Note: the PDK is modified. The flow below ran on ASAP7 with modified .lib files, in which the cells' delays, pin capacitances and power were randomly rescaled. The results are therefore not those of the original ASAP7. The other PDK files (.lef, .gds, wire RC) are unchanged.

[src/rtl/mem_port_arbiter_if.sv]
// Signal bundle joining the fetch requester, the M-stage data requester,
// the port arbiter and the shared word-wide memory port.
interface mem_port_arbiter_if;
    logic        ireq;
    logic [29:0] iaddr;
    logic [31:0] irdata;
    logic        iack;
    logic        ierr;

    logic        dreq;
    logic [29:0] daddr;
    logic [3:0]  dwstb;
    logic [31:0] dwdata;
    logic [31:0] drdata;
    logic        dack;
    logic        derr;

    logic        mreq;
    logic [29:0] maddr;
    logic [3:0]  mwstb;
    logic [31:0] mdatao;
    logic [31:0] mdatai;
    logic        mack;

    // The arbiter is the master of the memory port and answers both requesters.
    modport master (
        input  ireq, iaddr, dreq, daddr, dwstb, dwdata, mdatai, mack,
        output irdata, iack, ierr, drdata, dack, derr, mreq, maddr, mwstb, mdatao
    );

    // Requesters plus memory, seen from the outside of the arbiter.
    modport slave (
        output ireq, iaddr, dreq, daddr, dwstb, dwdata, mdatai, mack,
        input  irdata, iack, ierr, drdata, dack, derr, mreq, maddr, mwstb, mdatao
    );
endinterface

[src/rtl/mem_port_arbiter.sv]
// Shares one memory port between fetch (I) and data (D): D-priority with a streak
// limit protecting I, one outstanding access, variable latency with timeout abort.
module mem_port_arbiter #(
    parameter int STREAK_MAX = 4,
    parameter int TIMEOUT    = 255,
    parameter int TO_W       = 8
) (
    input logic                clk,
    input logic                rst_n,
    mem_port_arbiter_if.master ifc
);
    localparam int              SW         = $clog2(STREAK_MAX + 1);
    localparam logic [SW-1:0]   STREAK_LIM = SW'(STREAK_MAX);
    localparam bit              TO_EN      = (TIMEOUT != 0);
    localparam logic [TO_W-1:0] TO_LAST    = TO_W'((TIMEOUT > 0) ? TIMEOUT - 1 : 0);

    typedef enum logic [1:0] {IDLE, BUSY_I, BUSY_D} state_e;

    state_e          state_q, state_d;
    logic [SW-1:0]   streak_q, streak_d;
    logic [TO_W-1:0] to_cnt_q, to_cnt_d;
    logic            mreq_q, mreq_d;
    logic [29:0]     maddr_q, maddr_d;
    logic [3:0]      mwstb_q, mwstb_d;
    logic [31:0]     mdatao_q, mdatao_d;
    logic [31:0]     irdata_q, irdata_d;
    logic [31:0]     drdata_q, drdata_d;
    logic            iack_q, iack_d;
    logic            ierr_q, ierr_d;
    logic            dack_q, dack_d;
    logic            derr_q, derr_d;
    logic            i_elig, d_elig;

    always_comb begin
        // A request still held while its own completion pulse is visible is not new.
        i_elig   = ifc.ireq & ~iack_q & ~ierr_q;
        d_elig   = ifc.dreq & ~dack_q & ~derr_q;
        state_d  = state_q;
        streak_d = streak_q;
        to_cnt_d = to_cnt_q;
        mreq_d   = mreq_q;
        maddr_d  = maddr_q;
        mwstb_d  = mwstb_q;
        mdatao_d = mdatao_q;
        irdata_d = irdata_q;
        drdata_d = drdata_q;
        iack_d   = 1'b0;
        ierr_d   = 1'b0;
        dack_d   = 1'b0;
        derr_d   = 1'b0;

        case (state_q)
            IDLE: begin
                if (d_elig && (!i_elig || streak_q < STREAK_LIM)) begin
                    state_d  = BUSY_D;
                    mreq_d   = 1'b1;
                    maddr_d  = ifc.daddr;
                    mwstb_d  = ifc.dwstb;
                    mdatao_d = ifc.dwdata;
                    to_cnt_d = '0;
                    if (!i_elig) begin
                        streak_d = '0;
                    end else if (streak_q != STREAK_LIM) begin
                        streak_d = streak_q + SW'(1);
                    end
                end else if (i_elig) begin
                    state_d  = BUSY_I;
                    mreq_d   = 1'b1;
                    maddr_d  = ifc.iaddr;
                    mwstb_d  = '0;
                    mdatao_d = '0;
                    to_cnt_d = '0;
                    streak_d = '0;
                end
            end
            BUSY_I, BUSY_D: begin
                // A completion arriving in the last allowed cycle beats the abort.
                if (ifc.mack) begin
                    mreq_d  = 1'b0;
                    state_d = IDLE;
                    if (state_q == BUSY_I) begin
                        iack_d   = 1'b1;
                        irdata_d = ifc.mdatai;
                    end else begin
                        dack_d   = 1'b1;
                        drdata_d = ifc.mdatai;
                    end
                end else if (TO_EN && to_cnt_q == TO_LAST) begin
                    mreq_d  = 1'b0;
                    state_d = IDLE;
                    if (state_q == BUSY_I) begin
                        ierr_d = 1'b1;
                    end else begin
                        derr_d = 1'b1;
                    end
                end else begin
                    to_cnt_d = to_cnt_q + TO_W'(1);
                end
            end
            default: state_d = IDLE;
        endcase
    end

    always_ff @(posedge clk or negedge rst_n) begin
        if (!rst_n) begin
            state_q  <= IDLE;
            streak_q <= '0;
            to_cnt_q <= '0;
            mreq_q   <= 1'b0;
            maddr_q  <= '0;
            mwstb_q  <= '0;
            mdatao_q <= '0;
            irdata_q <= '0;
            drdata_q <= '0;
            iack_q   <= 1'b0;
            ierr_q   <= 1'b0;
            dack_q   <= 1'b0;
            derr_q   <= 1'b0;
        end else begin
            state_q  <= state_d;
            streak_q <= streak_d;
            to_cnt_q <= to_cnt_d;
            mreq_q   <= mreq_d;
            maddr_q  <= maddr_d;
            mwstb_q  <= mwstb_d;
            mdatao_q <= mdatao_d;
            irdata_q <= irdata_d;
            drdata_q <= drdata_d;
            iack_q   <= iack_d;
            ierr_q   <= ierr_d;
            dack_q   <= dack_d;
            derr_q   <= derr_d;
        end
    end

    assign ifc.mreq   = mreq_q;
    assign ifc.maddr  = maddr_q;
    assign ifc.mwstb  = mwstb_q;
    assign ifc.mdatao = mdatao_q;
    assign ifc.irdata = irdata_q;
    assign ifc.drdata = drdata_q;
    assign ifc.iack   = iack_q;
    assign ifc.ierr   = ierr_q;
    assign ifc.dack   = dack_q;
    assign ifc.derr   = derr_q;

    // Requesters must keep address/data steady from raising a request until its completion.
    a_i_hold: assert property (@(posedge clk) disable iff (!rst_n)
        ($past(ifc.ireq) && !$past(iack_q) && !$past(ierr_q) && ifc.ireq && !iack_q && !ierr_q)
        |-> (ifc.iaddr == $past(ifc.iaddr)));

    a_d_hold: assert property (@(posedge clk) disable iff (!rst_n)
        ($past(ifc.dreq) && !$past(dack_q) && !$past(derr_q) && ifc.dreq && !dack_q && !derr_q)
        |-> (ifc.daddr == $past(ifc.daddr) && ifc.dwstb == $past(ifc.dwstb)
             && ifc.dwdata == $past(ifc.dwdata)));

    a_one_pulse: assert property (@(posedge clk) disable iff (!rst_n)
        $onehot0({iack_q, ierr_q, dack_q, derr_q}));
endmodule
[src/flat_wrapper.sv]
// flat-port wrapper written by rule: the top's interface ports become plain ports
module mem_port_arbiter_flat 
#(
    parameter int STREAK_MAX = 4,
    parameter int TIMEOUT    = 255,
    parameter int TO_W       = 8
)
  (clk, rst_n, ifc_ireq, ifc_iaddr, ifc_dreq, ifc_daddr, ifc_dwstb, ifc_dwdata, ifc_mdatai, ifc_mack, ifc_irdata, ifc_iack, ifc_ierr, ifc_drdata, ifc_dack, ifc_derr, ifc_mreq, ifc_maddr, ifc_mwstb, ifc_mdatao);
  mem_port_arbiter_if ifc_i ();
  input logic clk;
  input logic rst_n;
  input wire logic [$bits(ifc_i.ireq)-1:0] ifc_ireq;
  input wire logic [$bits(ifc_i.iaddr)-1:0] ifc_iaddr;
  input wire logic [$bits(ifc_i.dreq)-1:0] ifc_dreq;
  input wire logic [$bits(ifc_i.daddr)-1:0] ifc_daddr;
  input wire logic [$bits(ifc_i.dwstb)-1:0] ifc_dwstb;
  input wire logic [$bits(ifc_i.dwdata)-1:0] ifc_dwdata;
  input wire logic [$bits(ifc_i.mdatai)-1:0] ifc_mdatai;
  input wire logic [$bits(ifc_i.mack)-1:0] ifc_mack;
  output wire logic [$bits(ifc_i.irdata)-1:0] ifc_irdata;
  output wire logic [$bits(ifc_i.iack)-1:0] ifc_iack;
  output wire logic [$bits(ifc_i.ierr)-1:0] ifc_ierr;
  output wire logic [$bits(ifc_i.drdata)-1:0] ifc_drdata;
  output wire logic [$bits(ifc_i.dack)-1:0] ifc_dack;
  output wire logic [$bits(ifc_i.derr)-1:0] ifc_derr;
  output wire logic [$bits(ifc_i.mreq)-1:0] ifc_mreq;
  output wire logic [$bits(ifc_i.maddr)-1:0] ifc_maddr;
  output wire logic [$bits(ifc_i.mwstb)-1:0] ifc_mwstb;
  output wire logic [$bits(ifc_i.mdatao)-1:0] ifc_mdatao;
  assign ifc_i.ireq = ifc_ireq;
  assign ifc_i.iaddr = ifc_iaddr;
  assign ifc_i.dreq = ifc_dreq;
  assign ifc_i.daddr = ifc_daddr;
  assign ifc_i.dwstb = ifc_dwstb;
  assign ifc_i.dwdata = ifc_dwdata;
  assign ifc_i.mdatai = ifc_mdatai;
  assign ifc_i.mack = ifc_mack;
  assign ifc_irdata = ifc_i.irdata;
  assign ifc_iack = ifc_i.iack;
  assign ifc_ierr = ifc_i.ierr;
  assign ifc_drdata = ifc_i.drdata;
  assign ifc_dack = ifc_i.dack;
  assign ifc_derr = ifc_i.derr;
  assign ifc_mreq = ifc_i.mreq;
  assign ifc_maddr = ifc_i.maddr;
  assign ifc_mwstb = ifc_i.mwstb;
  assign ifc_mdatao = ifc_i.mdatao;
  mem_port_arbiter #(.STREAK_MAX(STREAK_MAX), .TIMEOUT(TIMEOUT), .TO_W(TO_W)) u_core (.clk(clk), .rst_n(rst_n), .ifc(ifc_i));
endmodule
[config.mk]
export PLATFORM = asap7
export DESIGN_NAME = mem_port_arbiter_flat
export DESIGN_NICKNAME = d
export VERILOG_FILES = /design/src/rtl/mem_port_arbiter_if.sv /design/src/rtl/mem_port_arbiter.sv /design/src/flat_wrapper.sv
export SDC_FILE = /design/constraint.sdc
export NUM_CORES = 1
export LEC_CHECK = 0
export ABC_CLOCK_PERIOD_IN_PS = 416
export BUFFER_PORTS_ARGS = -buffer_cell BUFx2_ASAP7_75t_R
export CAP_MARGIN = 20
export CELL_PAD_IN_SITES_DETAIL_PLACEMENT = 2
export CELL_PAD_IN_SITES_GLOBAL_PLACEMENT = 2
export CORE_MARGIN = 0.5
export CORE_UTILIZATION = 33
export CORNER = TC
export CTS_CLUSTER_SIZE = 8
export DETAILED_ROUTE_END_ITERATION = 8
export PLACE_DENSITY_LB_ADDON = 0.1
export SLEW_MARGIN = 20
export SYNTH_ARGS = -nofsm -noshare
export SYNTH_HDL_FRONTEND = slang
export SYNTH_SLANG_ARGS = --single-unit
export TC_NLDM_LIB_FILES = /design/modified/asap7sc7p5t_AO_RVT_TT_nldm_211120.lib /design/modified/asap7sc7p5t_INVBUF_RVT_TT_nldm_220122.lib /design/modified/asap7sc7p5t_OA_RVT_TT_nldm_211120.lib /design/modified/asap7sc7p5t_SIMPLE_RVT_TT_nldm_211120.lib /design/modified/asap7sc7p5t_SEQ_RVT_TT_nldm_220123.lib
[constraint.sdc]
# times in ps, capacitances in fF
create_clock -name clk -period 416 [get_ports clk]
set_input_delay 83.2 -clock clk [delete_from_list [all_inputs] [get_ports clk]]
set_output_delay 83.2 -clock clk [all_outputs]
set_load 1 [all_outputs]
[asap7_excerpts/config.mk]
# From asap7/config.mk (excerpt)
# The design's config.mk overrides what is set with ?=.
export DONT_USE_CELLS          = *x1p*_ASAP7* *xp*_ASAP7*
export DONT_USE_CELLS          += SDF* ICG*
export PLACE_DENSITY ?= 0.60
export MIN_ROUTING_LAYER       ?= M2
export MIN_CLK_ROUTING_LAYER   ?= M4
export MAX_ROUTING_LAYER       ?= M7
[asap7_excerpts/tech.lef]
# From asap7/lef/asap7_tech_1x_201209.lef (excerpt)
LAYER M1
  TYPE ROUTING ;
  DIRECTION VERTICAL ;
  PITCH 0.036 ;
  WIDTH 0.018 ;
END M1
LAYER M2
  TYPE ROUTING ;
  DIRECTION HORIZONTAL ;
  WIDTH 0.018 ;
  PITCH 0.045 0.036 ;
END M2
LAYER M3
  TYPE ROUTING ;
  DIRECTION VERTICAL ;
  PITCH 0.036 ;
  WIDTH 0.018 ;
END M3
LAYER M4
  TYPE ROUTING ;
  DIRECTION HORIZONTAL ;
  PITCH 0.048 ;
  WIDTH 0.024 ;
END M4
LAYER M5
  TYPE ROUTING ;
  DIRECTION VERTICAL ;
  PITCH 0.048 ;
  WIDTH 0.024 ;
END M5
LAYER M6
  TYPE ROUTING ;
  DIRECTION HORIZONTAL ;
  PITCH 0.064 ;
  WIDTH 0.032 ;
END M6
LAYER M7
  TYPE ROUTING ;
  DIRECTION VERTICAL ;
  PITCH 0.064 ;
  WIDTH 0.032 ;
  TYPE ROUTING ;
  DIRECTION VERTICAL ;
END M7
# From asap7/lef/asap7sc7p5t_28_R_1x_220121a.lef (excerpt)
SITE asap7sc7p5t
  CLASS CORE ;
  SIZE 0.054 BY 0.270 ;
END asap7sc7p5t
[asap7_excerpts/setRC.tcl]
# From asap7/setRC.tcl (excerpt)
# kohm/um and fF/um, for estimates until the routed wires are extracted.
set_layer_rc -layer M2 -resistance 4.62311E-02 -capacitance 1.84542E-01
set_layer_rc -layer M3 -resistance 3.63251E-02 -capacitance 1.53955E-01
set_layer_rc -layer M4 -resistance 2.03083E-02 -capacitance 1.89434E-01
set_layer_rc -layer M5 -resistance 1.93005E-02 -capacitance 1.71593E-01
set_layer_rc -layer M6 -resistance 1.18619E-02 -capacitance 1.76146E-01
set_layer_rc -layer M7 -resistance 1.25311E-02 -capacitance 1.47030E-01
set_wire_rc -signal -resistance 3.23151E-02 -capacitance 1.73323E-01
set_wire_rc -clock -resistance 5.13971E-02 -capacitance 1.44549E-01
[asap7_excerpts/modified/cells.lib]
/* modified .lib: these are not the original PDK's values */
/* Excerpt of the modified library that the flow read. It holds, for a selection of cell families,
   the type with the most total area after synthesis of run 1. It also covers part of the worst
   setup path after synthesis of run 1. Delay tables are given for some arcs of that path, cut to
   the rows and columns near its slews and loads. Of an arc's conditions, only those that set its
   delay on the path are kept. The other tables are samples, cut to their first index points. Units
   and nominal conditions, the same in each file, are given once. Everything else is left out. */
/* /design/modified/asap7sc7p5t_AO_RVT_TT_nldm_211120.lib (modified) */
library (asap7sc7p5t_AO_RVT_TT_nldm_211120) {
  delay_model : table_lookup;
  capacitive_load_unit (1,ff);
  leakage_power_unit : "1pW";
  time_unit : "1ps";
  voltage_unit : "1V";
  nom_voltage : 0.7;
  lu_table_template (delay_template_7x7_x1) {
    variable_1 : input_net_transition;
    variable_2 : total_output_net_capacitance;
  }
  cell (AO21x1_ASAP7_75t_R) {
    area : 0.08748;
    leakage_power () {
      value : 98.2797;
    }
    pin (Y) {
      direction : output;
      function : "(A1 * A2) + (B)";
    }
    pin (A1) {
      direction : input;
      capacitance : 0.494862;
      rise_capacitance : 0.494862;
      fall_capacitance : 0.487256;
    }
    pin (A2) {
      direction : input;
      capacitance : 0.507318;
      rise_capacitance : 0.507318;
      fall_capacitance : 0.506953;
    }
    pin (B) {
      direction : input;
      capacitance : 0.507956;
      rise_capacitance : 0.502414;
      fall_capacitance : 0.507956;
    }
  }
  cell (AO22x2_ASAP7_75t_R) {
    area : 0.1458;
    pin (Y) {
      direction : output;
      function : "(A1 * A2) + (B1 * B2)";
      timing () {
        related_pin : "A1";
        timing_sense : positive_unate;
        timing_type : combinational;
        when : "(A2 * !B1 * B2)";
        cell_rise (delay_template_7x7_x1) {
          index_1 ("10, 20, 40");
          index_2 ("1.44, 2.88, 5.76");
          values ( \
            "21.7571, 25.3095, 31.3811", \
            "23.9592, 27.5063, 33.578", \
            "27.8754, 31.4681, 37.5688" \
          );
        }
      }
    }
    pin (A1) {
      direction : input;
      capacitance : 0.454073;
      rise_capacitance : 0.454073;
      fall_capacitance : 0.453142;
    }
    pin (A2) {
      direction : input;
      capacitance : 0.497223;
      rise_capacitance : 0.491383;
      fall_capacitance : 0.497223;
    }
    pin (B1) {
      direction : input;
      capacitance : 0.486037;
      rise_capacitance : 0.486037;
      fall_capacitance : 0.478592;
    }
    pin (B2) {
      direction : input;
      capacitance : 0.520553;
      rise_capacitance : 0.520526;
      fall_capacitance : 0.520553;
    }
  }
}
/* /design/modified/asap7sc7p5t_INVBUF_RVT_TT_nldm_220122.lib (modified) */
library (asap7sc7p5t_INVBUF_RVT_TT_nldm_211120) {
  lu_table_template (delay_template_7x7_x1) {
    variable_1 : input_net_transition;
    variable_2 : total_output_net_capacitance;
  }
  power_lut_template (power_template_7x7_x1) {
    variable_1 : input_transition_time;
    variable_2 : total_output_net_capacitance;
  }
  cell (BUFx2_ASAP7_75t_R) {
    area : 0.0729;
    leakage_power () {
      value : 105.048;
    }
    pin (Y) {
      direction : output;
      function : "A";
    }
    pin (A) {
      direction : input;
      capacitance : 0.448794;
      rise_capacitance : 0.448794;
      fall_capacitance : 0.448753;
    }
  }
  cell (BUFx6f_ASAP7_75t_R) {
    area : 0.1458;
    pin (Y) {
      direction : output;
      function : "A";
      timing () {
        related_pin : "A";
        timing_sense : positive_unate;
        timing_type : combinational;
        cell_rise (delay_template_7x7_x1) {
          index_1 ("20, 40");
          index_2 ("2.88, 5.76, 11.52");
          values ( \
            "15.7804, 17.7058, 21.0985", \
            "19.7682, 21.7526, 25.1826" \
          );
        }
      }
    }
    pin (A) {
      direction : input;
      capacitance : 1.01041;
      rise_capacitance : 1.00942;
      fall_capacitance : 1.01041;
    }
  }
  cell (INVx1_ASAP7_75t_R) {
    area : 0.04374;
    leakage_power () {
      value : 65.4833;
    }
    pin (Y) {
      direction : output;
      function : "!A";
      timing () {
        related_pin : "A";
        timing_sense : negative_unate;
        timing_type : combinational;
        cell_rise (delay_template_7x7_x1) {
          index_1 ("5, 10");
          index_2 ("0.72, 1.44, 2.88");
          values ( \
            "6.83808, 9.74284, 15.4197", \
            "8.61237, 11.4997, 17.1398" \
          );
        }
      }
      internal_power () {
        related_pin : "A";
        rise_power (power_template_7x7_x1) {
          index_1 ("5, 10, 20");
          index_2 ("0.72, 1.44");
          values ( \
            "0.175069, 0.17965", \
            "0.167381, 0.171703", \
            "0.164686, 0.167417" \
          );
        }
      }
    }
    pin (A) {
      direction : input;
      capacitance : 0.557935;
      rise_capacitance : 0.557935;
      fall_capacitance : 0.557682;
    }
  }
}
/* /design/modified/asap7sc7p5t_OA_RVT_TT_nldm_211120.lib (modified) */
library (asap7sc7p5t_OA_RVT_TT_nldm_211120) {
  lu_table_template (delay_template_7x7_x1) {
    variable_1 : input_net_transition;
    variable_2 : total_output_net_capacitance;
  }
  cell (OA211x2_ASAP7_75t_R) {
    area : 0.11664;
    leakage_power () {
      value : 153.693;
    }
    pin (Y) {
      direction : output;
      function : "(A1 * B * C) + (A2 * B * C)";
    }
    pin (A1) {
      direction : input;
      capacitance : 0.53202;
      rise_capacitance : 0.526604;
      fall_capacitance : 0.53202;
    }
    pin (A2) {
      direction : input;
      capacitance : 0.56343;
      rise_capacitance : 0.56315;
      fall_capacitance : 0.56343;
    }
    pin (B) {
      direction : input;
      capacitance : 0.429255;
      rise_capacitance : 0.429255;
      fall_capacitance : 0.422428;
    }
    pin (C) {
      direction : input;
      capacitance : 0.440855;
      rise_capacitance : 0.440855;
      fall_capacitance : 0.431483;
    }
  }
  cell (OA21x2_ASAP7_75t_R) {
    area : 0.10206;
    pin (Y) {
      direction : output;
      function : "(A1 * B) + (A2 * B)";
      timing () {
        related_pin : "A2";
        timing_sense : positive_unate;
        timing_type : combinational;
        cell_rise (delay_template_7x7_x1) {
          index_1 ("10, 20, 40");
          index_2 ("1.44, 2.88");
          values ( \
            "28.7662, 33.5788", \
            "32.8568, 37.7135", \
            "39.8998, 44.8231" \
          );
        }
      }
    }
    pin (A1) {
      direction : input;
      capacitance : 0.604606;
      rise_capacitance : 0.596388;
      fall_capacitance : 0.604606;
    }
    pin (A2) {
      direction : input;
      capacitance : 0.637531;
      rise_capacitance : 0.636477;
      fall_capacitance : 0.637531;
    }
    pin (B) {
      direction : input;
      capacitance : 0.624193;
      rise_capacitance : 0.624193;
      fall_capacitance : 0.615971;
    }
  }
}
/* /design/modified/asap7sc7p5t_SIMPLE_RVT_TT_nldm_211120.lib (modified) */
library (asap7sc7p5t_SIMPLE_RVT_TT_nldm_211120) {
  lu_table_template (delay_template_7x7_x1) {
    variable_1 : input_net_transition;
    variable_2 : total_output_net_capacitance;
  }
  power_lut_template (power_template_7x7_x1) {
    variable_1 : input_transition_time;
    variable_2 : total_output_net_capacitance;
  }
  cell (AND3x1_ASAP7_75t_R) {
    area : 0.08748;
    leakage_power () {
      value : 107.813;
    }
    pin (Y) {
      direction : output;
      function : "(A * B * C)";
      timing () {
        related_pin : "A";
        timing_sense : positive_unate;
        timing_type : combinational;
        cell_rise (delay_template_7x7_x1) {
          index_1 ("5, 10, 20");
          index_2 ("0.72, 1.44, 2.88");
          values ( \
            "24.0935, 28.2542, 35.3696", \
            "25.5189, 29.7316, 36.7653", \
            "28.6716, 32.7632, 39.8662" \
          );
        }
      }
    }
    pin (A) {
      direction : input;
      capacitance : 0.548472;
      rise_capacitance : 0.547865;
      fall_capacitance : 0.548472;
    }
    pin (B) {
      direction : input;
      capacitance : 0.514304;
      rise_capacitance : 0.514304;
      fall_capacitance : 0.503224;
    }
    pin (C) {
      direction : input;
      capacitance : 0.51363;
      rise_capacitance : 0.51363;
      fall_capacitance : 0.501528;
    }
  }
  cell (NAND2x1_ASAP7_75t_R) {
    area : 0.08748;
    leakage_power () {
      value : 72.9884;
    }
    pin (Y) {
      direction : output;
      function : "(!A) + (!B)";
      timing () {
        related_pin : "A";
        timing_sense : negative_unate;
        timing_type : combinational;
        cell_rise (delay_template_7x7_x1) {
          index_1 ("10, 20, 40");
          index_2 ("1.44, 2.88");
          values ( \
            "14.2448, 19.6612", \
            "17.6292, 23.1128", \
            "23.8011, 30.2165" \
          );
        }
      }
    }
    pin (A) {
      direction : input;
      capacitance : 0.881263;
      rise_capacitance : 0.881263;
      fall_capacitance : 0.849034;
    }
    pin (B) {
      direction : input;
      capacitance : 0.881395;
      rise_capacitance : 0.88007;
      fall_capacitance : 0.881395;
    }
  }
  cell (NOR2x1_ASAP7_75t_R) {
    area : 0.08748;
    leakage_power () {
      value : 74.6771;
    }
    pin (Y) {
      direction : output;
      function : "(!A * !B)";
      timing () {
        related_pin : "A";
        timing_sense : negative_unate;
        timing_type : combinational;
        cell_rise (delay_template_7x7_x1) {
          index_1 ("5, 10, 20");
          index_2 ("0.72, 1.44");
          values ( \
            "7.50189, 9.76969", \
            "8.71725, 11.003", \
            "10.6469, 13.1903" \
          );
        }
      }
      internal_power () {
        related_pin : "B";
        rise_power (power_template_7x7_x1) {
          index_1 ("5, 10");
          index_2 ("0.72, 1.44, 2.88");
          values ( \
            "0.332998, 0.339524, 0.344214", \
            "0.322441, 0.332483, 0.335269" \
          );
        }
      }
    }
    pin (A) {
      direction : input;
      capacitance : 0.961306;
      rise_capacitance : 0.925193;
      fall_capacitance : 0.961306;
    }
    pin (B) {
      direction : input;
      capacitance : 0.976493;
      rise_capacitance : 0.976493;
      fall_capacitance : 0.974122;
    }
  }
  cell (OR4x1_ASAP7_75t_R) {
    area : 0.10206;
    leakage_power () {
      value : 82.609;
    }
    pin (Y) {
      direction : output;
      function : "(A) + (B) + (C) + (D)";
      timing () {
        related_pin : "D";
        timing_sense : positive_unate;
        timing_type : combinational;
        cell_fall (delay_template_7x7_x1) {
          index_1 ("40, 80, 160");
          index_2 ("1.44, 2.88");
          values ( \
            "57.3746, 65.3825", \
            "63.504, 71.8295", \
            "72.2679, 80.9084" \
          );
        }
      }
    }
    pin (A) {
      direction : input;
      capacitance : 0.625984;
      rise_capacitance : 0.625984;
      fall_capacitance : 0.622123;
    }
    pin (B) {
      direction : input;
      capacitance : 0.579448;
      rise_capacitance : 0.568128;
      fall_capacitance : 0.579448;
    }
    pin (C) {
      direction : input;
      capacitance : 0.575166;
      rise_capacitance : 0.56388;
      fall_capacitance : 0.575166;
    }
    pin (D) {
      direction : input;
      capacitance : 0.595594;
      rise_capacitance : 0.582532;
      fall_capacitance : 0.595594;
    }
  }
  cell (OR5x1_ASAP7_75t_R) {
    area : 0.11664;
    pin (Y) {
      direction : output;
      function : "(A) + (B) + (C) + (D) + (E)";
      timing () {
        related_pin : "E";
        timing_sense : positive_unate;
        timing_type : combinational;
        cell_fall (delay_template_7x7_x1) {
          index_1 ("20, 40, 80");
          index_2 ("2.88, 5.76");
          values ( \
            "73.4694, 87.9377", \
            "77.4149, 91.8814", \
            "83.5547, 98.1544" \
          );
        }
      }
    }
    pin (A) {
      direction : input;
      capacitance : 0.542494;
      rise_capacitance : 0.542494;
      fall_capacitance : 0.541062;
    }
    pin (B) {
      direction : input;
      capacitance : 0.49315;
      rise_capacitance : 0.481064;
      fall_capacitance : 0.49315;
    }
    pin (C) {
      direction : input;
      capacitance : 0.491406;
      rise_capacitance : 0.478973;
      fall_capacitance : 0.491406;
    }
    pin (D) {
      direction : input;
      capacitance : 0.492068;
      rise_capacitance : 0.479893;
      fall_capacitance : 0.492068;
    }
    pin (E) {
      direction : input;
      capacitance : 0.531241;
      rise_capacitance : 0.518184;
      fall_capacitance : 0.531241;
    }
  }
  cell (TIEHIx1_ASAP7_75t_R) {
    area : 0.04374;
    leakage_power () {
      value : 0.640088;
    }
    pin (H) {
      direction : output;
      function : "1";
    }
  }
  cell (XNOR2x2_ASAP7_75t_R) {
    area : 0.16038;
    leakage_power () {
      value : 196.326;
    }
    pin (Y) {
      direction : output;
      function : "(A * B) + (!A * !B)";
      timing () {
        related_pin : "A";
        timing_sense : positive_unate;
        timing_type : combinational;
        when : "B";
        cell_rise (delay_template_7x7_x1) {
          index_1 ("5, 10");
          index_2 ("1.44, 2.88");
          values ( \
            "18.5456, 21.6754", \
            "19.5234, 22.6529" \
          );
        }
      }
    }
    pin (A) {
      direction : input;
      capacitance : 0.865663;
      rise_capacitance : 0.86187;
      fall_capacitance : 0.865663;
    }
    pin (B) {
      direction : input;
      capacitance : 0.83691;
      rise_capacitance : 0.83691;
      fall_capacitance : 0.743835;
    }
  }
}
/* /design/modified/asap7sc7p5t_SEQ_RVT_TT_nldm_220123.lib (modified) */
library (asap7sc7p5t_SEQ_RVT_TT_nldm_220123) {
  lu_table_template (delay_template_7x7) {
    variable_1 : input_net_transition;
    variable_2 : total_output_net_capacitance;
  }
  power_lut_template (passive_power_template_7x1) {
    variable_1 : input_transition_time;
  }
  cell (DFFASRHQNx1_ASAP7_75t_R) {
    area : 0.37908;
    leakage_power () {
      value : 227.958;
    }
    pin (QN) {
      direction : output;
      function : "IQN";
      timing () {
        related_pin : "CLK";
        timing_sense : non_unate;
        timing_type : rising_edge;
        cell_fall (delay_template_7x7) {
          index_1 ("5, 10, 20");
          index_2 ("2.88, 5.76, 11.52");
          values ( \
            "66.5439, 79.8388, 101.237", \
            "68.2559, 81.5508, 102.954", \
            "71.5831, 84.8803, 106.285" \
          );
        }
      }
    }
    pin (CLK) {
      direction : input;
      capacitance : 0.430496;
      rise_capacitance : 0.430496;
      fall_capacitance : 0.428819;
      internal_power () {
        when : "(!D * !RESETN * !SETN * !QN)";
        rise_power (passive_power_template_7x1) {
          index_1 ("5, 10, 20");
          values ( \
            "0.3845, 0.380316, 0.373288" \
          );
        }
      }
    }
    pin (D) {
      direction : input;
      capacitance : 0.522361;
      rise_capacitance : 0.522361;
      fall_capacitance : 0.519642;
    }
    pin (RESETN) {
      direction : input;
      capacitance : 0.688005;
      rise_capacitance : 0.688005;
      fall_capacitance : 0.685711;
    }
    pin (SETN) {
      direction : input;
      capacitance : 1.00389;
      rise_capacitance : 1.00183;
      fall_capacitance : 1.00389;
    }
    ff (IQN,IQNN) {
      clear : "!SETN";
      clocked_on : "CLK";
      next_state : "!D";
      preset : "!RESETN";
    }
  }
}
Results with the modified .lib:
* Cells and area after synthesis of run 1, for the excerpt's cell types
Cells by type:
- DFFASRHQNx1 | count 148, area 56.104 um2
- INVx1 | count 174, area 7.611 um2
- NOR2x1 | count 70, area 6.124 um2
- AO21x1 | count 67, area 5.861 um2
- OA211x2 | count 30, area 3.499 um2
- NAND2x1 | count 34, area 2.974 um2
- BUFx2 | count 36, area 2.624 um2
- OA21x2 | count 6, area 0.612 um2
- AND3x1 | count 5, area 0.437 um2
- OR4x1 | count 4, area 0.408 um2
- OR5x1 | count 2, area 0.233 um2
- XNOR2x2 | count 1, area 0.160 um2
- AO22x2 | count 1, area 0.146 um2
- BUFx6f | count 1, area 0.146 um2
- TIEHIx1 | count 1, area 0.044 um2
- types not in the excerpt (13) | count 91, area 11.110 um2
- total | count 671, area 98.094 um2

* Worst setup path after synthesis of run 1, arc by arc
Ideal clock, no wire load.
Start of the path: path kind reg2reg, launch clock arrival 0.0 ps
Arc by arc:
- DFFASRHQNx1 | pins CLK to QN, transitions rise to fall, input slew 0.0 ps, load 3.62 fF, cell delay 68.2 ps
- OR4x1 | pins D to Y, transitions fall to fall, input slew 42.4 ps, load 1.49 fF, cell delay 58.0 ps
- OR5x1 | pins E to Y, transitions fall to fall, input slew 24.1 ps, load 2.90 fF, cell delay 74.4 ps
- NAND2x1 | pins A to Y, transitions fall to rise, input slew 38.7 ps, load 2.08 fF, cell delay 26.3 ps
- BUFx6f | pins A to Y, transitions rise to rise, input slew 29.2 ps, load 8.68 fF, cell delay 21.3 ps
- AO22x2 | pins A1 to Y, transitions rise to rise, input slew 13.9 ps, load 1.09 fF, cell delay 21.8 ps
- OA21x2 | pins A2 to Y, transitions rise to rise, input slew 11.6 ps, load 0.52 fF, cell delay 26.3 ps
End of the path: arrival 296.3 ps, required time 395.3 ps, path slack 99.0 ps

Results with the modified .lib:
==> results_dict.tcl, run 1 <==
set metrics [dict create \
    fin_skew_ps 4.31 \
    min_path_type "in -> async" \
    end_kind "register" \
    dieArea_sq_um 333 \
    synth_cell_types 28 \
    clockBufferDepth 2 \
    port_buffers 267 \
    die_w_microns 18.2 \
    drive_above_1_share 0.327 \
    drt_first_iter_violations 107 \
    insertion_delay_ps 62 \
    path_buf_inv 1 \
    routedWlPerCell_microns 1.93 \
    synth.most_common_cell "INVx1" \
    drtAntennaViolNets 0 \
    cp.required_ps 473 \
    io_pins 268 \
    synth-seq-cells 148 \
    grt_max_degree 66 \
    fmax_mhz 2950 \
    slew_viol_final 0 \
    wirelength_microns 2360 \
    core-area_sq_um 292 \
    final_core_util 0.449 \
    grt.total_usage 0.0879 \
    grt_pass1_wl_microns 3790 \
    avgSynthCellArea_sq_um 0.146 \
    post-route-period-util 0.816 \
    num_vias 7375 \
    critPathMaxStageDelay_ps 77 \
    drt-m2-wl_microns 955 \
    clk_pin_slew_ps 13 \
    initial_core_util 0.336 \
    synthTopCellsByCount "174 x INVx1, 148 x DFFASRHQNx1, 70 x NOR2x1" \
    gp_congestion 0.533 \
    slowest_stage "OR5x1" \
    cp_cell_sequence "OR4x1 -> OR5x1 -> NAND2x1 -> BUFx3 -> OR5x1 -> OAI21x1" \
    setup_viol 0 \
    ys_seq_area_frac 0.572 \
    rsz0062_at_grt "no" \
    ys.flop_type "DFFASRHQNx1" \
    cts_setup_buffers 0 \
    diodes 0 \
    ctsHoldBuffers 0 \
    h-tree-depth 4 \
    run_status "complete, no violations" \
    peakVddDrop_v 0.00587 \
    whs_ps 18.6 \
    hpwlAfterDp_microns 1740 \
    synth_top_area_frac 0.572 \
    ctsResizeCount 0 \
    startpoint_type "register" \
    synth_area_sq_um 98.1 \
    drc_errors 0 \
    viasPerCell 6.05 \
    wl_m4_microns 200 \
    worstPathArrival_ps 396 \
    grt_pass1_vias 7545 \
    numCtsBuffers 17 \
    power_w 0.00263 \
    p_leak_nw 68.3 \
    max_cap_violations 0 \
    crit_type "reg -> reg" \
    dr.pass1.iters 3 \
    cts-root-buf "BUFx4" \
    ys_top_cells_by_area "DFFASRHQNx1 57%, INVx1 7.8%, NOR2x1 6.2%" \
    worstPathMaxFanout 7 \
    hold_violations 0 \
    worst_slew_pin_slew_ps 180 \
    setup_tns_ps 0 \
    route.m3.wl_microns 1090 \
    netlist.top_cell.by_area "DFFASRHQNx1" \
    synth_cells 671 \
    ys_async_sr_fraction 1.00 \
    path_delay_family "simple AND/OR/NAND/NOR gates" \
    p_per_area_mw_per_mm2 20100 \
    finalWorstPathRequiredPeriod_ps 339 \
    area_growth_pct 33.6 \
    yosysWarnings 1 \
    grt_overflow 0 \
    critical_path.most_common_cell "OR5x1" \
    die_h_microns 18.2 \
    cts.sink_count 148 \
    relSlewSlack 0.438 \
    rows 63 \
    cts_tree "done" \
    fin_nets 1214 \
]
per-layer routing:
layer | vias up | global-route usage | part of all wire
M1 | 2764 | - | -
M2 | 4042 | 0.202 | 0.41
M3 | 416 | 0.167 | 0.46
M4 | 153 | 0.0361 | 0.085
M5 | 0 | 0.0296 | 0.046
M6 | 0 | 0 | 0
M7 | - | 0 | 0
worst register-to-register path: stages, from the launching register on:
cell	delay, ps
DFFASRHQNx1	75
OR4x1	60
OR5x1	77
NAND2x1	44
BUFx3	30
OR5x1	33
OAI21x1	16
sequential cells by signal (all words and copies together), names as in the netlist, 2 cells and up:
name,count
u_core.streak_q,3
u_core.to_cnt_q,8
u_core.ifc.maddr,30
u_core.ifc.mwstb,4
u_core.ifc.drdata,32
u_core.state_q,2
u_core.ifc.mdatao,32
u_core.ifc.irdata,32
cell families (layout without fill, tap and decap cells):
| logic type | count (synthesis) | after routing | share of synthesized area |
|---|---|---|---|
| compound gates | 186 | 186 | 0.207 |
| xor+xnor | 2 | 2 | 0.00327 |
| buf+inv | 211 | 486 | 0.106 |
| flops | 148 | 148 | 0.572 |
| other cells | 1 | 148 | 0.000446 |
| simple gates | 123 | 123 | 0.112 |
final cells by class:
type | instances | area, sq um
Multi-Input combinational cell | 311 | 31.6
Sequential cell | 148 | 56.1
Inverter | 174 | 7.61
Tie cell | 148 | 6.47
Timing Repair Buffer | 281 | 21.1
Clock buffer | 20 | 3.63
Tap cell | 126 | 3.67
Clock inverter | 11 | 0.977
Fill cell | 1946 | 161
where the power goes:
group          internal (W)  leakage (nW)  switching [W]  total [W]
Clock              0.000289          5.56       0.000163   0.000451
Sequential          0.00100          19.7       0.000127    0.00113
Combinational      0.000613          43.0       0.000434    0.00105
layout by cell type, fill, tap and decap left out, types with 2 or more instances in the layout:
cell type | netlist | routed
BUFx2 | 36 | 268
BUFx3 | 0 | 9
AND2x2 | 2 | 2
OR2x2 | 3 | 3
TIEHIx1 | 1 | 148
AO22x1 | 36 | 36
OA211x2 | 30 | 30
INVx5 | 0 | 3
AOI21x1 | 31 | 31
NAND2x1 | 34 | 34
OAI21x1 | 10 | 10
INVx3 | 0 | 4
OR5x1 | 2 | 2
INVx6 | 0 | 2
NOR2x1 | 70 | 70
AND3x1 | 5 | 5
OAI22x1 | 2 | 2
BUFx10 | 0 | 16
OA21x2 | 6 | 6
INVx1 | 174 | 174
DFFASRHQNx1 | 148 | 148
OR4x1 | 4 | 4
BUFx6f | 1 | 6
AO21x1 | 67 | 67
final timing paths:
check / endpoint / slack [ps] / cells past startpoint / from
setup / recovery: u_core.to_cnt_q[6] / 77 / 6 / u_core.to_cnt_q[4]
hold / removal: u_core.ifc.irdata[28] / 19 / 1 / rst_n
setup reg to reg: u_core.to_cnt_q[6] / 77 / 6 / u_core.to_cnt_q[4]
hold reg to reg: u_core.ifc.maddr[28] / 55 / 1 / u_core.ifc.maddr[28]
max in group asynchronous: u_core.ifc.mdatao[12] / 304 / 2 / rst_n
min in group clk: u_core.ifc.mdatao[10] / 36 / 2 / ifc_dwdata[10]
metrics by stage:
stage	std cells	setup slack (ps)	area (sq um)
final	1219	76.6	131
after global routing	1219	63.8	131
after CTS	1219	76.1	131
after detailed placement	1188	76.2	126
after global placement	1188	80.4	126
after floorplan	818	99.0	105
Note: power is estimated with default switching activity, not from simulation.
==> run 2, diff against run 1 <==
ABC_CLOCK_PERIOD_IN_PS = 280   (was 416)
CORE_UTILIZATION = 29   (was 33)
clock period = 280 ps   (was 416 ps; I/O delays follow)
Results with the modified .lib:
==> results_dict.tcl, run 2 (synthesis results as in run 1) <==
set metrics [dict create \
    run_status "complete, but fails checks" \
    violations "negative setup slack" \
    fmax_mhz 3550 \
    drc_errors 0 \
    dr.pass1.iters 4 \
    whs_ps 8.32 \
    setup_slack_ps -1.64 \
    cts_tree "done" \
    p_leak_nw 71.8 \
    power_frac_comb 0.415 \
    insertion_delay_ps 63 \
    core-area_sq_um 331 \
    path_delay_family "simple AND/OR/NAND/NOR gates" \
    worst_slew_pin_slew_ps 98.5 \
    routedWlPerCell_microns 1.92 \
    grt_pass1_vias 7543 \
    setup_tns_ps -2.35 \
    drt_first_iter_violations 120 \
    rows 67 \
    io_pins 268 \
    clockBufferDepth 2 \
    diodes 0 \
    worstPathMaxFanout 3 \
    slowest_stage "OR5x1" \
    clock_power_share 0.168 \
    startpoint_type "register" \
    p_seq_frac 0.417 \
    viasPerCell 5.90 \
    gp_congestion 0.535 \
    final_common_cell "BUFx2" \
    grt.total_usage 0.0795 \
    crit_type "reg -> reg" \
    p_per_area_mw_per_mm2 29900 \
    area_growth_pct 36.7 \
    clk_pin_slew_ps 12 \
    cp.required_ps 323 \
    filler_cell_count 2112 \
    initial_core_util 0.296 \
    drive_above_1_share 0.344 \
    p_int_w 0.00293 \
    hold_violations 0 \
    setup_viol 2 \
    wirelength_microns 2410 \
    final_cell_mix "269 x BUFx2, 174 x INVx1, 148 x DFFASRHQNx1, 148 x TIEHIx1, 70 x NOR2x1" \
    min_path_type "in -> reg" \
    critPathMaxStageDelay_ps 60 \
    dieArea_sq_um 376 \
    preCtsSetupSlack_ps -6.58 \
    fin_nets 1243 \
    cts.sink_count 148 \
    peakVddDrop_v 0.00674 \
    num_vias 7416 \
    sw_frac_of_total 0.268 \
    path_buf_inv 1 \
    cp_cell_sequence "OR4x1 -> OR5x1 -> AO21x2 -> BUFx6f -> OAI21x1 -> OA21x2" \
    fin_skew_ps 4.75 \
    cts-root-buf "BUFx4" \
    max_cap_violations 0 \
    finalWorstPathRequiredPeriod_ps 282 \
    end_kind "register" \
    die_h_microns 19.4 \
    h-tree-depth 4 \
    drtAntennaViolNets 0 \
    hpwlAfterDp_microns 1830 \
    rsz0062_at_grt "yes" \
    seq_area_sq_um 56.1 \
    relSlewSlack 0.692 \
    grt_max_degree 39 \
    worstPathArrival_ps 325 \
    multi_input_area_sq_um 31.6 \
    port_buffers 267 \
    numCtsBuffers 17 \
    grt_pass1_wl_microns 3820 \
    die_w_microns 19.4 \
    slew_viol_final 0 \
    grt_overflow 0 \
    p_switching_w 0.00107 \
    post-route-period-util 1.01 \
]
## run 2: routing by layer
| metal | vias up | track usage | wire, microns |
|---|---|---|---|
| M1 | 2822 | - | - |
| M2 | 4063 | 0.175 | 976 |
| M3 | 370 | 0.151 | 1110 |
| M4 | 159 | 0.0365 | 207 |
| M5 | 2 | 0.0304 | 117 |
| M6 | 0 | 0 | 0 |
| M7 | - | 0 | 0 |
## run 2: final cells by class
class	count	area share
tie	148	0.0483
clock buffer	23	0.0297
multi-input combinational	311	0.235
sequential	148	0.418
timing repair buffer	310	0.178
tap	134	0.0291
inverter	174	0.0568
clock inverter	8	0.00457
## run 2: power by group through the flow
stage / sequential [W] / combinational (W) / clock, W
after global routing: 0.00169 / 0.00176 / 0.000705
final: 0.00167 / 0.00166 / 0.000673
after global placement: 0.00168 / 0.00166 / 0
after CTS: 0.00167 / 0.00168 / 0.000687
after detailed placement: 0.00169 / 0.00167 / 0
after floorplan: 0.00166 / 0.00102 / 0
## run 2: final timing paths
path                                     start               endpoint  slack [ps]  cells past startpoint
min                             ifc_dwdata[30]  u_core.ifc.mdatao[30]           8                      2
max                         u_core.to_cnt_q[5]     u_core.to_cnt_q[1]          -2                      6
min in group asynchronous                rst_n   u_core.ifc.maddr[29]          10                      2
min reg2reg                u_core.ifc.maddr[7]    u_core.ifc.maddr[7]          54                      1
max in group asynchronous                rst_n  u_core.ifc.irdata[10]         188                      3
max reg2reg                 u_core.to_cnt_q[5]     u_core.to_cnt_q[1]          -2                      6
## run 2: stage by stage
| step | total power [W] | std cells | instance area [sq um] | utilization |
|---|---|---|---|---|
| after global placement | 0.00335 | 1222 | 129 | 0.390 |
| after CTS | 0.00404 | 1254 | 134 | 0.404 |
| after global routing | 0.00415 | 1256 | 134 | 0.405 |
| after detailed placement | 0.00336 | 1222 | 129 | 0.390 |
| final | 0.00400 | 1256 | 134 | 0.405 |
| after floorplan | 0.00269 | 818 | 105 | - |
## run 2: timing repair
action / CTS / global route
hold endpoints to repair: 3 / 0
gates cloned: 0 / 0
setup buffers: 0 / 2
endpoints found under the setup margin: 5 / 6
resized for setup: 0 / 0
hold buffers: 1 / 0
pin swaps: 4 / 2
## run 2: worst reg2reg max path: stages (launching register included)
cell	delay (ps)
DFFASRHQNx1	58
OR4x1	56
OR5x1	60
AO21x2	33
BUFx6f	15
OAI21x1	8
OA21x2	31
==> run 3, diff against run 2 <==
ABC_AREA = 1   (was not set)
CORE_UTILIZATION = 30   (was 29)
Results with the modified .lib:
==> results_dict.tcl, run 3 <==
set metrics [dict create \
    rows 69 \
    max_cap_violations 0 \
    clk_pin_slew_ps 13 \
    cp.required_ps 322 \
    viasPerCell 5.88 \
    dpl.cell_count 1292 \
    dpl_cell_area_sq_um 135 \
    fin_cells 1326 \
    worstPathMaxFanout 16 \
    post-route-period-util 0.899 \
    cts.sink_count 148 \
    grt.total_usage 0.0836 \
    fin_nets 1308 \
    h-tree-depth 4 \
    p_leak_nw 73.7 \
    synth_area_sq_um 106 \
    min_path_type "in -> reg" \
    clock_power_share 0.170 \
    initial_core_util 0.303 \
    hold_violations 0 \
    synth-seq-cells 148 \
    clockBufferDepth 2 \
    synth.most_common_cell "NOR2x1" \
    power_w 0.00400 \
    peakVddDrop_v 0.00615 \
    run_status "complete, no violations" \
    ys_top_cells_by_area "DFFASRHQNx1 53%, NOR2x1 13%, AO21x1 7.6%" \
    area_growth_pct 32.3 \
    cts-root-buf "BUFx4" \
    ys_async_sr_fraction 1.00 \
    multi_input_area_sq_um 38.9 \
    slowest_stage "DFFASRHQNx1" \
    p_int_w 0.00285 \
    startpoint_type "register" \
    cts_tree "done" \
    hold_path_depth 2 \
    drive_above_1_share 0.304 \
    final_cell_mix "271 x BUFx2, 159 x NOR2x1, 153 x INVx1" \
    yosysWarnings 1 \
    ys_seq_area_frac 0.531 \
    critPathMaxStageDelay_ps 78 \
    finalWorstPathRequiredPeriod_ps 252 \
    ctsHoldBuffers 2 \
    sw_frac_of_total 0.288 \
    p_per_area_mw_per_mm2 28600 \
    seq_area_sq_um 56.1 \
    setup_tns_ps 0 \
    synth_cells 751 \
    core-area_sq_um 348 \
    design_area_sq_um 140 \
    dr.pass1.iters 4 \
    synthTopCellsByCount "159 x NOR2x1, 153 x INVx1, 148 x DFFASRHQNx1" \
    p_switching_w 0.00115 \
    slew_viol_final 0 \
    cp_cell_sequence "NAND2x1 -> AOI21x1 -> BUFx6f -> BUFx3 -> NOR2x1 -> AO21x1" \
    final_core_util 0.401 \
    grt_overflow 0 \
    drtAntennaViolNets 0 \
    synth_top_area_frac 0.531 \
    port_buffers 267 \
    dieArea_sq_um 391 \
    hpwlAfterDp_microns 2010 \
    io_pins 268 \
    cts_setup_buffers 0 \
    rsz0062_at_grt "no" \
    end_kind "register" \
    die_w_microns 19.8 \
    diodes 0 \
    rr_worst_depth 6 \
    setup_viol 0 \
    grt_pass1_wl_microns 4030 \
    wirelength_microns 2620 \
    drc_errors 0 \
    routedWlPerCell_microns 1.98 \
    numCtsBuffers 17 \
    worst_slew_pin_slew_ps 131 \
    p_seq_frac 0.408 \
    die_h_microns 19.8 \
    num_vias 7796 \
    synth_cell_types 27 \
    relSlewSlack 0.591 \
    gp_congestion 0.542 \
    grt_pass1_vias 7753 \
    ctsResizeCount 0 \
    filler_cell_count 2287 \
    final_common_cell "BUFx2" \
    power_frac_comb 0.422 \
    fmax_mhz 3970 \
    worstPathArrival_ps 294 \
    crit_type "reg -> reg" \
    grt_max_degree 61 \
    insertion_delay_ps 63 \
    ys.flop_type "DFFASRHQNx1" \
    avgSynthCellArea_sq_um 0.141 \
    fin_skew_ps 4.68 \
    drt_first_iter_violations 119 \
    netlist.top_cell.by_area "DFFASRHQNx1" \
]
==> run 3: cell type report <==
class | count | area share
Tie cell | 148 | 0.0463
Tap cell | 138 | 0.0288
Clock buffer | 24 | 0.0290
Timing Repair Buffer | 295 | 0.160
Clock inverter | 8 | 0.00428
Sequential cell | 148 | 0.402
Inverter | 161 | 0.0518
Multi-Input combinational cell | 404 | 0.278
==> run 3: critical path: cells and delay by family (launching register included) <==
family / cells / cell delay (ps)
buffers and inverters: 2 / 60
DFF: 1 / 78
AOI/OAI and AO/OA: 2 / 42
and+or+nand+nor: 2 / 42
==> run 3: metal layers <==
metal,share of wire,track usage,vias to the layer above,wire length (microns)
M5,0.048,0.0301,2,126
M1,-,-,2949,-
M3,0.45,0.155,412,1180
M4,0.10,0.0363,159,265
M2,0.40,0.193,4274,1050
M6,0,0,0,0
M7,0,0,-,0
==> run 3: power by group through the flow <==
| stage | sequential [W] | combinational, W | clock (W) |
|---|---|---|---|
| 3_5_place_dp | 0.00165 | 0.00171 | 0 |
| 2_1_floorplan | 0.00162 | 0.00115 | 0 |
| 6_report | 0.00163 | 0.00169 | 0.000680 |
| 3_3_place_gp | 0.00164 | 0.00170 | 0 |
| 5_1_grt | 0.00165 | 0.00179 | 0.000710 |
| 4_1_cts | 0.00163 | 0.00172 | 0.000692 |
==> run 3: through the flow <==
| step | hold WS (ps) | setup WS, ps |
|---|---|---|
| final | 7.64 | 28.3 |
| after global routing | 1.71 | 21.3 |
| after CTS | 5.12 | 30.3 |
| after detailed placement | 52.7 | 28.1 |
| after global placement | 52.6 | 31.1 |
| after floorplan | 35.0 | 56.4 |
==> run 3: worst paths after layout <==
check	startpoint	endpoint	slack, ps
hold reg to reg	u_core.ifc.mreq	u_core.ifc.mreq	60
setup / recovery	u_core.state_q[1]	u_core.ifc.mdatao[17]	28
hold / removal	ifc_dwstb[3]	u_core.ifc.mwstb[3]	8
setup reg to reg	u_core.state_q[1]	u_core.ifc.mdatao[17]	28
max in group asynchronous	rst_n	u_core.ifc.drdata[21]	213
min in group asynchronous	rst_n	u_core.ifc.maddr[19]	13
==> run 3: kinds of logic after synthesis <==
group	Yosys count	share of synthesized area
AOI/OAI and AO/OA	172	0.165
and+or+nand+nor	225	0.193
xor gates and xnor gates	7	0.0106
DFF	148	0.531
other	1	0.000414
buffers and inverters	198	0.100
